**src/rtl/alu_share_ctrl.sv**
```systemverilog
// alu_share_ctrl: two-requester round-robin controller time-sharing one
// external combinational 32-bit ALU. Operands and opcode are driven from
// registers; after ALU_LAT cycles the ALU result and flags are registered
// and returned to the winning requester over a valid/ready channel.
// Optional macro ALU_SHARE_OPCNT_EN adds ops_done (completed-response count)
// and grant_last (the requester served most recently).
module alu_share_ctrl #(
  parameter int unsigned ALU_LAT = 1,
  parameter int unsigned WIDTH   = 32
) (
  input  logic             clk,
  input  logic             rst,
  input  logic             req0_valid,
  output logic             req0_ready,
  input  logic [3:0]       req0_op,
  input  logic [WIDTH-1:0] req0_a,
  input  logic [WIDTH-1:0] req0_b,
  input  logic             req1_valid,
  output logic             req1_ready,
  input  logic [3:0]       req1_op,
  input  logic [WIDTH-1:0] req1_a,
  input  logic [WIDTH-1:0] req1_b,
  output logic             rsp0_valid,
  input  logic             rsp0_ready,
  output logic [WIDTH-1:0] rsp0_result,
  output logic [3:0]       rsp0_flags,
  output logic             rsp1_valid,
  input  logic             rsp1_ready,
  output logic [WIDTH-1:0] rsp1_result,
  output logic [3:0]       rsp1_flags,
  output logic [WIDTH-1:0] alu_in1,
  output logic [WIDTH-1:0] alu_in2,
  output logic [3:0]       alu_opcode,
  input  logic [WIDTH-1:0] alu_out,
  input  logic             alu_parity,
  input  logic             alu_zero,
  input  logic             alu_sign,
  input  logic             alu_carry
`ifdef ALU_SHARE_OPCNT_EN
  ,
  output logic [15:0]      ops_done,
  output logic             grant_last
`endif
);

  typedef enum logic [1:0] {
    IDLE = 2'd0,
    EXEC = 2'd1,
    RESP = 2'd2
  } state_t;

  localparam logic [3:0] LAT_INIT = 4'(ALU_LAT - 1);

  state_t     state, state_nxt;
  logic       last_grant;   // requester served most recently
  logic       owner;        // requester of the in-flight operation
  logic [3:0] lat_cnt;
  logic       grant0, grant1;
  logic       owner_rsp_ready;
  logic       accept, capture, complete;

  // Round-robin winner: a lone requester wins; on a tie the one not served last wins
  always_comb begin
    grant0          = req0_valid && (!req1_valid || last_grant);
    grant1          = req1_valid && (!req0_valid || !last_grant);
    owner_rsp_ready = owner ? rsp1_ready : rsp0_ready;
    accept          = (state == IDLE) && (grant0 || grant1);
    capture         = (state == EXEC) && (lat_cnt == 4'd0);
    complete        = (state == RESP) && owner_rsp_ready;
  end

  // State register
  always_ff @(posedge clk) begin
    // NOTE: sequential state uses <= so every flop samples pre-edge values.
    if (rst) state <= IDLE;
    else     state <= state_nxt;
  end

  // Next-state and request-ready decode
  always_comb begin
    // NOTE: defaults first so no path through the case leaves a latch.
    state_nxt  = state;
    req0_ready = 1'b0;
    req1_ready = 1'b0;
    case (state)
      IDLE: begin
        req0_ready = grant0 && !rst;
        req1_ready = grant1 && !rst;
        if (grant0 || grant1) state_nxt = EXEC;
      end
      EXEC:    if (lat_cnt == 4'd0) state_nxt = RESP;
      RESP:    if (owner_rsp_ready) state_nxt = IDLE;
      default: state_nxt = IDLE;
    endcase
  end

  // Operand capture, latency countdown, result registers and round-robin pointer
  always_ff @(posedge clk) begin
    if (rst) begin
      last_grant  <= 1'b1;
      owner       <= 1'b0;
      lat_cnt     <= 4'd0;
      alu_in1     <= '0;
      alu_in2     <= '0;
      alu_opcode  <= 4'd0;
      rsp0_valid  <= 1'b0;
      rsp0_result <= '0;
      rsp0_flags  <= 4'd0;
      rsp1_valid  <= 1'b0;
      rsp1_result <= '0;
      rsp1_flags  <= 4'd0;
    end else begin
      if (accept) begin
        owner      <= grant1;
        alu_opcode <= grant1 ? req1_op : req0_op;
        alu_in1    <= grant1 ? req1_a  : req0_a;
        alu_in2    <= grant1 ? req1_b  : req0_b;
        lat_cnt    <= LAT_INIT;
      end else if ((state == EXEC) && (lat_cnt != 4'd0)) begin
        lat_cnt <= lat_cnt - 4'd1;
      end

      if (capture) begin
        if (owner) begin
          rsp1_valid  <= 1'b1;
          rsp1_result <= alu_out;
          rsp1_flags  <= {alu_carry, alu_sign, alu_zero, alu_parity};
        end else begin
          rsp0_valid  <= 1'b1;
          rsp0_result <= alu_out;
          rsp0_flags  <= {alu_carry, alu_sign, alu_zero, alu_parity};
        end
      end

      if (complete) begin
        last_grant <= owner;
        if (owner) rsp1_valid <= 1'b0;
        else       rsp0_valid <= 1'b0;
      end
    end
  end

`ifdef ALU_SHARE_OPCNT_EN
  // Count completed response handshakes, wrapping at 16 bits
  always_ff @(posedge clk) begin
    if (rst)           ops_done <= 16'd0;
    else if (complete) ops_done <= ops_done + 16'd1;
  end

  assign grant_last = last_grant;
`endif

endmodule

```
**config.mk**
```make
export PLATFORM = asap7
export DESIGN_NAME = alu_share_ctrl
export DESIGN_NICKNAME = d
export VERILOG_FILES = /design/src/rtl/alu_share_ctrl.sv
export SDC_FILE = /design/constraint.sdc
export NUM_CORES = 1
export LEC_CHECK = 0
export BUFFER_PORTS_ARGS = -buffer_cell BUFx4_ASAP7_75t_R
export CAP_MARGIN = 15
export CORE_MARGIN = 1
export CORE_UTILIZATION = 45
export CORNER = WC
export CTS_CLUSTER_SIZE = 10
export DETAILED_ROUTE_END_ITERATION = 10
export PLACE_DENSITY_LB_ADDON = 0.2
export SLEW_MARGIN = 20
export SYNTH_ARGS = -nofsm -noshare
export SYNTH_HDL_FRONTEND = slang
export SYNTH_SLANG_ARGS = --single-unit
```
**constraint.sdc**
```tcl
# times in ps, capacitances in fF
create_clock -name clk -period 610 [get_ports clk]
set_input_delay 122 -clock clk [delete_from_list [all_inputs] [get_ports clk]]
set_output_delay 122 -clock clk [all_outputs]
set_load 2 [all_outputs]
```
==> Word-level counts from Yosys, hierarchy flattened <==
Cells that the tools add are included.
{ "word_totals": {"regBits": 150, "latch_bits": 0, "ramBits": 0, "rom_bits": 0, "in_bits": 178, "output_inout_bits": 144, "word_cells": 60, "n_memories": 0} }
{ "classes": {"addsub": 1, "n_mul": 0, "div_mod_pow": 0, "n_lt_le_gt_ge": 0, "eq_ne": 5, "n_shift": 0, "muxes": 18, "bitwise_logic": 1, "n_reduce_logical": 22} }
{ "op_table": {"columns": ["op", "count"], "rows": [
  ["32-bit 2-to-1 mux", 2],
  ["1-bit 2-to-1 mux", 11],
  ["1-bit logical AND", 8],
  ["2-bit 2-to-1 mux", 3],
  ["2-bit case mux with 3 select lines", 1],
  ["1-bit logical NOT", 4],
  ["4-bit logical NOT", 1],
  ["4-bit 2-to-1 mux", 1],
  ["2-bit by 1-bit != test with 1-bit output, second input constant", 2],
  ["2-bit AND reduction", 2],
  ["4-bit nonzero test", 1],
  ["4-bit by 1-bit subtractor with 4-bit output, second input constant", 1],
  ["1-bit logical OR", 3],
  ["3-bit AND reduction", 1],
  ["2-bit by 1-bit equality test with 1-bit output, second input constant", 1],
  ["2-bit equality test, second input constant", 1],
  ["2-bit logical NOT", 1],
  ["2-bit != test, second input constant", 1],
  ["2-bit OR reduction", 1],
  ["1-bit NOT", 1]
]} }

==> Depth between registers and ports, before layout <==
Gate-level depths: netlist of the first run.
{ "depth": {"depth_word": 6, "depth_mapped": 7, "mapped_depth_nobuf": 4} }

==> Worst setup path before layout of the first run <==
Ideal clock, no wire load.
{ "synth_path": {"kind": "input to output", "startpoint": "input req1_valid", "endpoint": "output req1_ready", "arrival_ps": 351.2, "t_required_ps": 488.0, "setup_slack_ps": 136.8, "path_stages": 7, "path_buffers": 3, "path_cell_list": "BUFx3 > INVx1 > AO21x1 > BUFx3 > BUFx3 > INVx1 > AND2x2"} }
{ "synth_via": {"elab_chain_cells": 3} }
{ "synth_lines": {"columns": ["item", "line", "rtl"], "rows": [
  ["start: declaration", "18", "input logic req1_valid,"],
  ["1-bit logical AND", "65", "grant1 = req1_valid && (!req0_valid || !last_grant);"],
  ["1-bit logical AND", "88", "req1_ready = grant1 && !rst;"],
  ["1-bit 2-to-1 mux", "85", "case (state)"],
  ["end: declaration", "19", "output logic req1_ready,"]
]} }
No other way between the ends.

==> Worst setup path in the final report of the first run <==
{ "layout_path": {"startpoint": "register state[0]", "endpoint": "output req0_ready"} }
{ "layout_via": {"elab_chain_cells": 2} }
{ "layout_lines": {"columns": ["item", "line", "rtl"], "rows": [
  ["start: declaration", "54", "state_t state, state_nxt;"],
  ["start signal: assignment", "76", "else state <= state_nxt;"],
  ["2-bit logical NOT", "85", null],
  ["1-bit 2-to-1 mux", "85", null],
  ["end: declaration", "14", "output logic req0_ready,"]
]} }
No other way between the ends.

==> impl_metrics.tcl, run 1 <==
set metrics [dict create \
    drc_errors 0 \
    worst_setup_path_end_kind "output port" \
    fin_area_um2 137.0 \
    syn_to_final_growth_pct 29.88 \
    ys_types 24 \
    portBuffers 321 \
    ys_ff_latch 150 \
    report.final.slew_viol_count 0 \
    cts_buffers 17 \
    async_flop_share_pct 0 \
    min_period_ps 511.4 \
    reg2reg_depth 5 \
    synth.avg_cell_area_um2 0.1266 \
    regArea_um2 43.75 \
    power.density_nw_per_um2 4996 \
    cap_violations 0 \
    layoutNonFillerInstCount 1173 \
    synthesis.nets 1011 \
    totalWireLength_um 2503 \
    maxSlewHeadroom_pct 20.88 \
    die_width_um 17.31 \
    peakVddDrop_mv 2.365 \
    cp.arrival_ps 389 \
    fp-row-count 56 \
    fp.coreArea_um2 230.2 \
    period_share_pct 83.83 \
    vias 7879 \
    grt_pass1_vias 7579 \
    drive_above_1_share_pct 49.39 \
    postSynthCellCount 833 \
    outcome "finished, final reports clean" \
    holdCritPathClass "input port to flop" \
    synth_warnings 1 \
    place_inst 1139 \
    hold_buffers 0 \
    die_area_um2 299.5 \
    globalRoute.totalOverflow 0 \
    diodes 0 \
    critPathMaxFanout 9 \
    h-tree-depth 4 \
    cts_resized 0 \
    multi_input_area_um2 41.82 \
    drt_iter0_drc 131 \
    place_worst_setup_slack_ps 128.6 \
    grt_max_degree 75 \
    wl_m4_um 409 \
    wire_per_inst_um 2.134 \
    cp.required_ps 488 \
    hold_path_depth 2 \
    crit_path_start_kind "flop" \
    yosysSeqAreaShare_pct 41.48 \
    grt_pass1_wl_um 3837 \
    setup_viol 0 \
    synthAdderAreaFrac_pct 0 \
    p_leak_nw 2009 \
    grt_usage_pct 9.940 \
    finalHoldViolCount 0 \
    layout_common_cells "BUFx4, INVx1, DFFHQNx1, OA211x2, NAND2x1" \
    io_pins 322 \
    cts_setup_buffers 0 \
    rsz0062_at_grt "no" \
    clockRootBuffer "BUFx4" \
    clk_latency_ps 123 \
    critPathKind "flop to output port" \
    n_fill_cell 1215 \
    dpl_cell_area_um2 129.6 \
    timing.hold.ws_ps 29.10 \
    cts.sinks 150 \
    place_congestion 0.5526 \
    dp_hpwl_um 1823 \
    synth_xor_area_share_pct 0 \
    max_freq_ghz 1.955 \
    synth-main-ff-cell "DFFHQNx1" \
    timing.setup.tns_ps 0 \
    synth_comb_area_leader "compound AO/OA/AOI/OAI gates" \
    synthSimpleGateAreaFrac_pct 8.241 \
    postRouteAntennaNets 0 \
    synth_compound_area_share_pct 31.40 \
    dr.pass1.iters 4 \
    wl_m2_um 884 \
    cts.path.max_buffers 2 \
    die_h_um 17.31 \
    initial_core_util_pct 45.80 \
    skew_ps 8.662 \
    clkTransAtPathRegs_ps 24 \
    viasPerCell 6.717 \
    nets 1226 \
    route.m3.wl_um 1021 \
    fin_ws_ps 98.62 \
    mostFrequentLayoutCell "BUFx4" \
    tightest_slew_ps 253.2 \
    syn-cell-area_um2 105.4 \
    cts_tree "built" \
]
==> cells by family after synthesis <==
logic type / after synthesis
AND/OR/NAND/NOR: 96
buffers and inverters: 294
AO/OA/AOI/OAI: 293
flip-flops: 150
==> synth_stat cells (3+ instances only) <==
library cell	n	area share, %
NAND2x1	75	6.2
OA211x2	143	16
BUFx2	49	3.4
OR3x1	3	0.25
INVx1	154	6.4
BUFx12f	6	1.5
AND3x1	4	0.33
AO21x1	73	6.1
DFFHQNx1	150	41
BUFx3	75	6.2
NOR2x1	3	0.25
AO22x1	69	8.6
BUFx6f	10	1.4
AND2x2	5	0.41
==> area by class of cell <==
type,instances,share of cell area (%)
tap,112,2.385
inverter,154,4.940
clock buffer,22,3.588
clock inverter,10,1.373
sequential,150,31.95
multi-input combinational,389,30.53
timing repair buffer,336,25.23
==> power breakdown <==
group          internal, mW  switching [mW]  total (mW)
combinational        0.0943          0.0704       0.166
clock                 0.143          0.0996       0.242
sequential            0.265          0.0105       0.276
total                 0.502           0.180       0.684
==> worst max-delay path: stages (launching register included) <==
cell and delay [ps]:
DFFHQNx1 114, AND3x1 50, OA211x2 58, BUFx4 45
==> worst paths after layout <==
path,startpoint,to,slack (ps)
max,state[0],req0_ready,99
min,rst,rsp1_valid,29
max reg2reg,lat_cnt[0],rsp0_result[0],138
min reg2reg,rsp1_valid,rsp1_valid,86
==> stage by stage <==
| step | total power [mW] | util, % |
|---|---|---|
| 3_3_place_gp | 0.4474 | 56.30 |
| 5_1_grt | 0.7044 | 59.48 |
| 6_report | 0.6842 | 59.48 |
| 3_5_place_dp | 0.4477 | 56.30 |
| 4_1_cts | 0.6860 | 59.25 |
| 2_1_floorplan | 0.3965 | - |
==> registers in the layout (all words and copies together) (netlist names), 2 cells and up <==
signal / cells
rsp1_result: 32
lat_cnt: 4
alu_in1: 32
rsp0_result: 32
alu_in2: 32
rsp1_flags: 4
rsp0_flags: 4
state: 2
alu_opcode: 4
==> metal layers <==
layer,vias up,global-route usage [%]
M4,166,7.693
M6,0,0
M7,-,0
M1,3173,-
M3,557,16.68
M5,2,4.832
M2,3981,20.52
Note: power is estimated with default switching activity, not from simulation.
==> inputs of run 2 (changes only) <==
- clock period: 610 -> 530 ps (I/O delays scaled with it)
==> impl_metrics.tcl, run 2 (same netlist as run 1, synthesis figures left out) <==
set metrics [dict create \
    cp.arrival_ps 394 \
    critPathMaxFanout 7 \
    n_fill_cell 1215 \
    layout_common_cells "BUFx4, INVx1, DFFHQNx1, OA211x2, NAND2x1" \
    cap_violations 0 \
    cp.required_ps 424 \
    power.density_nw_per_um2 5623 \
    syn_to_final_growth_pct 29.87 \
    p_total_mw 0.7699 \
    setup_viol 0 \
    drive_above_1_share_pct 49.58 \
    cts.path.max_buffers 2 \
    peakVddDrop_mv 2.310 \
    hold_path_depth 2 \
    fp.coreArea_um2 230.2 \
    timing.setup.tns_ps 0 \
    cts_resized 0 \
    fin_area_um2 136.9 \
    crit_path_start_kind "flop" \
    cts_buffers 17 \
    whs_endpoint "rsp1_valid" \
    cts_setup_buffers 0 \
    route.m3.wl_um 1023 \
    diodes 0 \
    cts_tree "built" \
    mostFrequentLayoutCell "BUFx4" \
    clk_latency_ps 124 \
    initial_core_util_pct 45.80 \
    dp_hpwl_um 1872 \
    cp_common_cell "INVx1" \
    hold_buffers 0 \
    holdCritPathClass "input port to flop" \
    critPathLaunch "last_grant" \
    report.final.slew_viol_count 0 \
    die_width_um 17.31 \
    portBuffers 321 \
    crit_slowest_cell "DFFHQNx2" \
    dr.pass1.iters 4 \
    grt_max_degree 75 \
    grt_pass1_vias 7664 \
    vias 7889 \
    tightest_slew_ps 238.1 \
    r2r-start "lat_cnt[0]" \
    viasPerCell 6.703 \
    outcome "finished, final reports clean" \
    dpl_cell_area_um2 130.5 \
    rsz0062_at_grt "no" \
    critPathKind "flop to output port" \
    cts.sinks 150 \
    timing.hold.ws_ps 9.201 \
    io_pins 322 \
    grt_pass1_wl_um 3911 \
    p_leak_nw 2022 \
    fp-row-count 56 \
    clockRootBuffer "BUFx4" \
    regToRegEndpoint "rsp1_result[0]" \
    crit_buf_inv 3 \
    totalWireLength_um 2518 \
    drt_iter0_drc 209 \
    min_period_ps 500.3 \
    crit_chain "INVx1, AO21x2, INVx1, AND2x2, BUFx4" \
    wl_m2_um 951 \
    worst_setup_path_end_kind "output port" \
    h-tree-depth 4 \
    maxSlewHeadroom_pct 25.61 \
    grt_usage_pct 10.10 \
    die_area_um2 299.5 \
    skew_ps 8.282 \
    reg2reg_depth 5 \
    place_inst 1143 \
    layoutNonFillerInstCount 1177 \
    period_share_pct 94.39 \
    die_h_um 17.31 \
    postRouteAntennaNets 0 \
    place_congestion 0.5582 \
    multi_input_area_um2 41.82 \
    max_freq_ghz 1.999 \
    regArea_um2 43.75 \
    nets 1230 \
    clkTransAtPathRegs_ps 25 \
    finalHoldViolCount 0 \
    drc_errors 0 \
    max_stage_delay_ps 93 \
    globalRoute.totalOverflow 0 \
    worstHoldStart "rst" \
    path_delay_family "flip-flops" \
    wl_m4_um 368 \
    r2r_setup_slack_ps 78 \
    wire_per_inst_um 2.139 \
]
[run 2: cell types whose count changed in the layout (fill, tap and decap cells not counted), sizes merged]
cell     delta
BUF         +4
INV         +2
CKINVDC     -2
[run 2: worst register-to-register path, delay by kind of cell (launching register included)]
kind	cells	stage delay, ps
DFF	1	111
buffers and inverters	1	70
and+or+nand+nor	3	208
AOI/OAI and AO/OA	1	41
[run 2: where the power goes]
part	internal (mW)	switching (mW)
registers	0.305	0.0122
clock network	0.149	0.110
logic	0.110	0.0817
total	0.564	0.204
[run 2: cell type report]
cell class / instances / area share [%]
Timing Repair Buffer: 340 / 25.84
Tap cell: 112 / 2.385
Clock buffer: 22 / 3.322
Sequential cell: 150 / 31.95
Multi-Input combinational cell: 389 / 30.54
Clock inverter: 10 / 1.022
Inverter: 154 / 4.940
[run 2: stage by stage]
step | util [%] | worst slack, ps
3_3_place_gp | 56.66 | 88.87
2_1_floorplan | - | 88.85
3_5_place_dp | 56.66 | 79.98
6_report | 59.47 | 29.72
5_1_grt | 59.47 | 10.03
4_1_cts | 59.25 | 24.24
[run 2: worst max path at each step]
stage,end,slack (ps),cells after the start
after floorplan,req1_ready,89,7
after global placement,rsp1_result[4],89,5
after detailed placement,rsp1_result[0],80,5
after CTS,req1_ready,24,5
after global routing,req1_ready,10,5
final,req1_ready,30,5
[run 2: routing by layer]
layer	track usage (%)	part of all wire (%)	vias to the layer above
M5	4.698	6.9	0
M6	0	0	0
M3	16.74	41	565
M2	22.00	38	3976
M1	-	-	3181
M7	0	0	-
M4	7.019	15	167
==> inputs of run 3 (changes only) <==
- ABC_AREA: default -> 1
- RECOVER_POWER: default -> 50
==> impl_metrics.tcl, run 3 <==
set metrics [dict create \
    outcome "finished, final reports clean" \
    crit_slowest_cell "DFFHQNx1" \
    dr.pass1.iters 4 \
    portBuffers 321 \
    synth_top_area_share_pct 38.60 \
    clockRootBuffer "BUFx4" \
    totalWireLength_um 2387 \
    initial_core_util_pct 45.74 \
    fin_ws_ps 28.90 \
    rsz0062_at_grt "no" \
    period_share_pct 94.55 \
    synth.most_common_cell "INVx1" \
    cap_violations 0 \
    worst_setup_path_end_kind "output port" \
    hold_buffers 0 \
    synth_warnings 1 \
    top_usage_layer "M2" \
    clkTransAtPathRegs_ps 24 \
    yosysSeqAreaShare_pct 38.60 \
    vias 7902 \
    ys_types 22 \
    skew_ps 7.731 \
    dp_hpwl_um 1939 \
    grt_pass1_vias 7884 \
    crit_chain "NAND2x1, NOR2x1, OA211x2, BUFx4" \
    die_width_um 17.87 \
    timing.hold.ws_ps 13.47 \
    reg2reg_depth 6 \
    die_area_um2 319.3 \
    cts.path.max_buffers 2 \
    synth.area.top_cells "DFFHQNx1, OAI21x1, AND2x2" \
    synth_commonest_cells "INVx1, DFFHQNx1, AND2x2, OAI21x1" \
    holdCritPathClass "input port to flop" \
    grt_pass1_wl_um 3890 \
    drt_iter0_drc 72 \
    critPathMaxFanout 4 \
    hold_path_depth 2 \
    synth-main-ff-cell "DFFHQNx1" \
    syn_to_final_growth_pct 34.56 \
    drc_errors 0 \
    timing.setup.tns_ps 0 \
    min_period_ps 501.1 \
    p_leak_nw 2245 \
    diodes 0 \
    tightest_slew_ps 279.9 \
    cp.arrival_ps 395 \
    power.density_nw_per_um2 5100 \
    cts_buffers 17 \
    cts.sinks 150 \
    use_m3_pct 16.55 \
    syn-cell-area_um2 113.3 \
    postSynthCellCount 885 \
    max_freq_ghz 1.996 \
    max_stage_delay_ps 99 \
    cts_tree "built" \
    clk_latency_ps 123 \
    p_total_mw 0.7777 \
    place_worst_setup_slack_ps 104.1 \
    fp-row-count 58 \
    viasPerCell 5.973 \
    die_h_um 17.87 \
    maxSlewHeadroom_pct 12.53 \
    grtUsagem2_pct 19.64 \
    globalRoute.totalOverflow 0 \
    mostFrequentLayoutCell "BUFx4" \
    synth.avg_cell_area_um2 0.1281 \
    postRouteAntennaNets 0 \
    place_congestion 0.5525 \
    drive_above_1_share_pct 48.80 \
    ys_ff_latch 150 \
    finalHoldViolCount 0 \
    report.final.slew_viol_count 0 \
    crit_path_start_kind "flop" \
    cp.required_ps 424 \
    nets 1372 \
    io_pins 322 \
    h-tree-depth 4 \
    layout_common_cells "BUFx4, INVx1, DFFHQNx1, AND2x2, OAI21x1" \
    grt_usage_pct 9.396 \
    critPathKind "flop to output port" \
    wire_per_inst_um 1.804 \
    m4_usage_pct 6.270 \
    setup_viol 0 \
    grt_max_degree 55 \
    synthesis.nets 1063 \
    cts_resized 0 \
    async_flop_share_pct 0 \
    yosysTopAreaCell "DFFHQNx1" \
    peakVddDrop_mv 2.427 \
    cts_setup_buffers 0 \
    fp.coreArea_um2 247.8 \
]
run 3: cell count changes after synthesis, moves of 4 or more:
| cell | change |
|---|---|
| AND2x2 | +138 |
| AND3x1 | -4 |
| AO21x1 | -68 |
| AO22x1 | -69 |
| AOI21x1 | +74 |
| BUFx12f | -4 |
| BUFx2 | -28 |
| BUFx3 | -69 |
| BUFx4f | +4 |
| BUFx5 | +5 |
| NOR2x1 | +7 |
| NOR2x2 | +69 |
| OA211x2 | -142 |
| OAI21x1 | +141 |
run 3: cell type report:
type	count	area, um^2
fill	1384	95.28
multi-input combinational	529	57.01
sequential	150	43.74
timing repair buffer	341	35.09
inverter	155	6.867
clock buffer	21	4.330
tap	116	3.383
clock inverter	11	2.070
run 3: logic make-up after synthesis:
logic type | after synthesis | synth area share (%)
flops | 150 | 38.60
compound gates | 226 | 23.17
buf+inv | 206 | 10.88
simple gates | 303 | 27.35
run 3: stage by stage:
| stage | area (um^2) | cells | util [%] |
|---|---|---|---|
| 3_3_place_gp | 146.4 | 1291 | 59.07 |
| 5_1_grt | 152.5 | 1323 | 61.55 |
| 3_5_place_dp | 146.4 | 1291 | 59.07 |
| 4_1_cts | 152.8 | 1323 | 61.65 |
| 6_report | 152.5 | 1323 | 61.55 |
| 2_1_floorplan | 113.3 | 885 | - |
run 3: where the power goes:
part	switching, mW	leakage (nW)	internal [mW]	total, mW
Sequential	0.00829	402	0.299	0.308
Combinational	0.103	1730	0.104	0.210
Clock	0.115	111	0.146	0.260
Total	0.226	2240	0.549	0.778
run 3: path summary, 6_finish.rpt:
check,slack (ps),from,endpoint
worst max-delay path,29,state[1],req0_ready
worst min-delay path,13,rst,state[1]
worst max register to register,35,state[1],rsp1_result[10]
worst min register to register,78,rsp0_valid,rsp0_valid
run 3: critical path, delay by kind of cell (launching register included):
| kind | cells | cell delay (ps) |
|---|---|---|
| flip-flops | 1 | 99 |
| buffers and inverters | 1 | 45 |
| AO/OA/AOI/OAI | 1 | 57 |
| AND/OR/NAND/NOR | 2 | 70 |
run 3: layer usage:
layer	up-vias	share of wire, %	routed length (um)
M7	-	0	0
M6	0	0	0
M5	2	7.2	171
M4	179	13	309
M3	459	43	1021
M2	3953	37	884
M1	3309	-	-
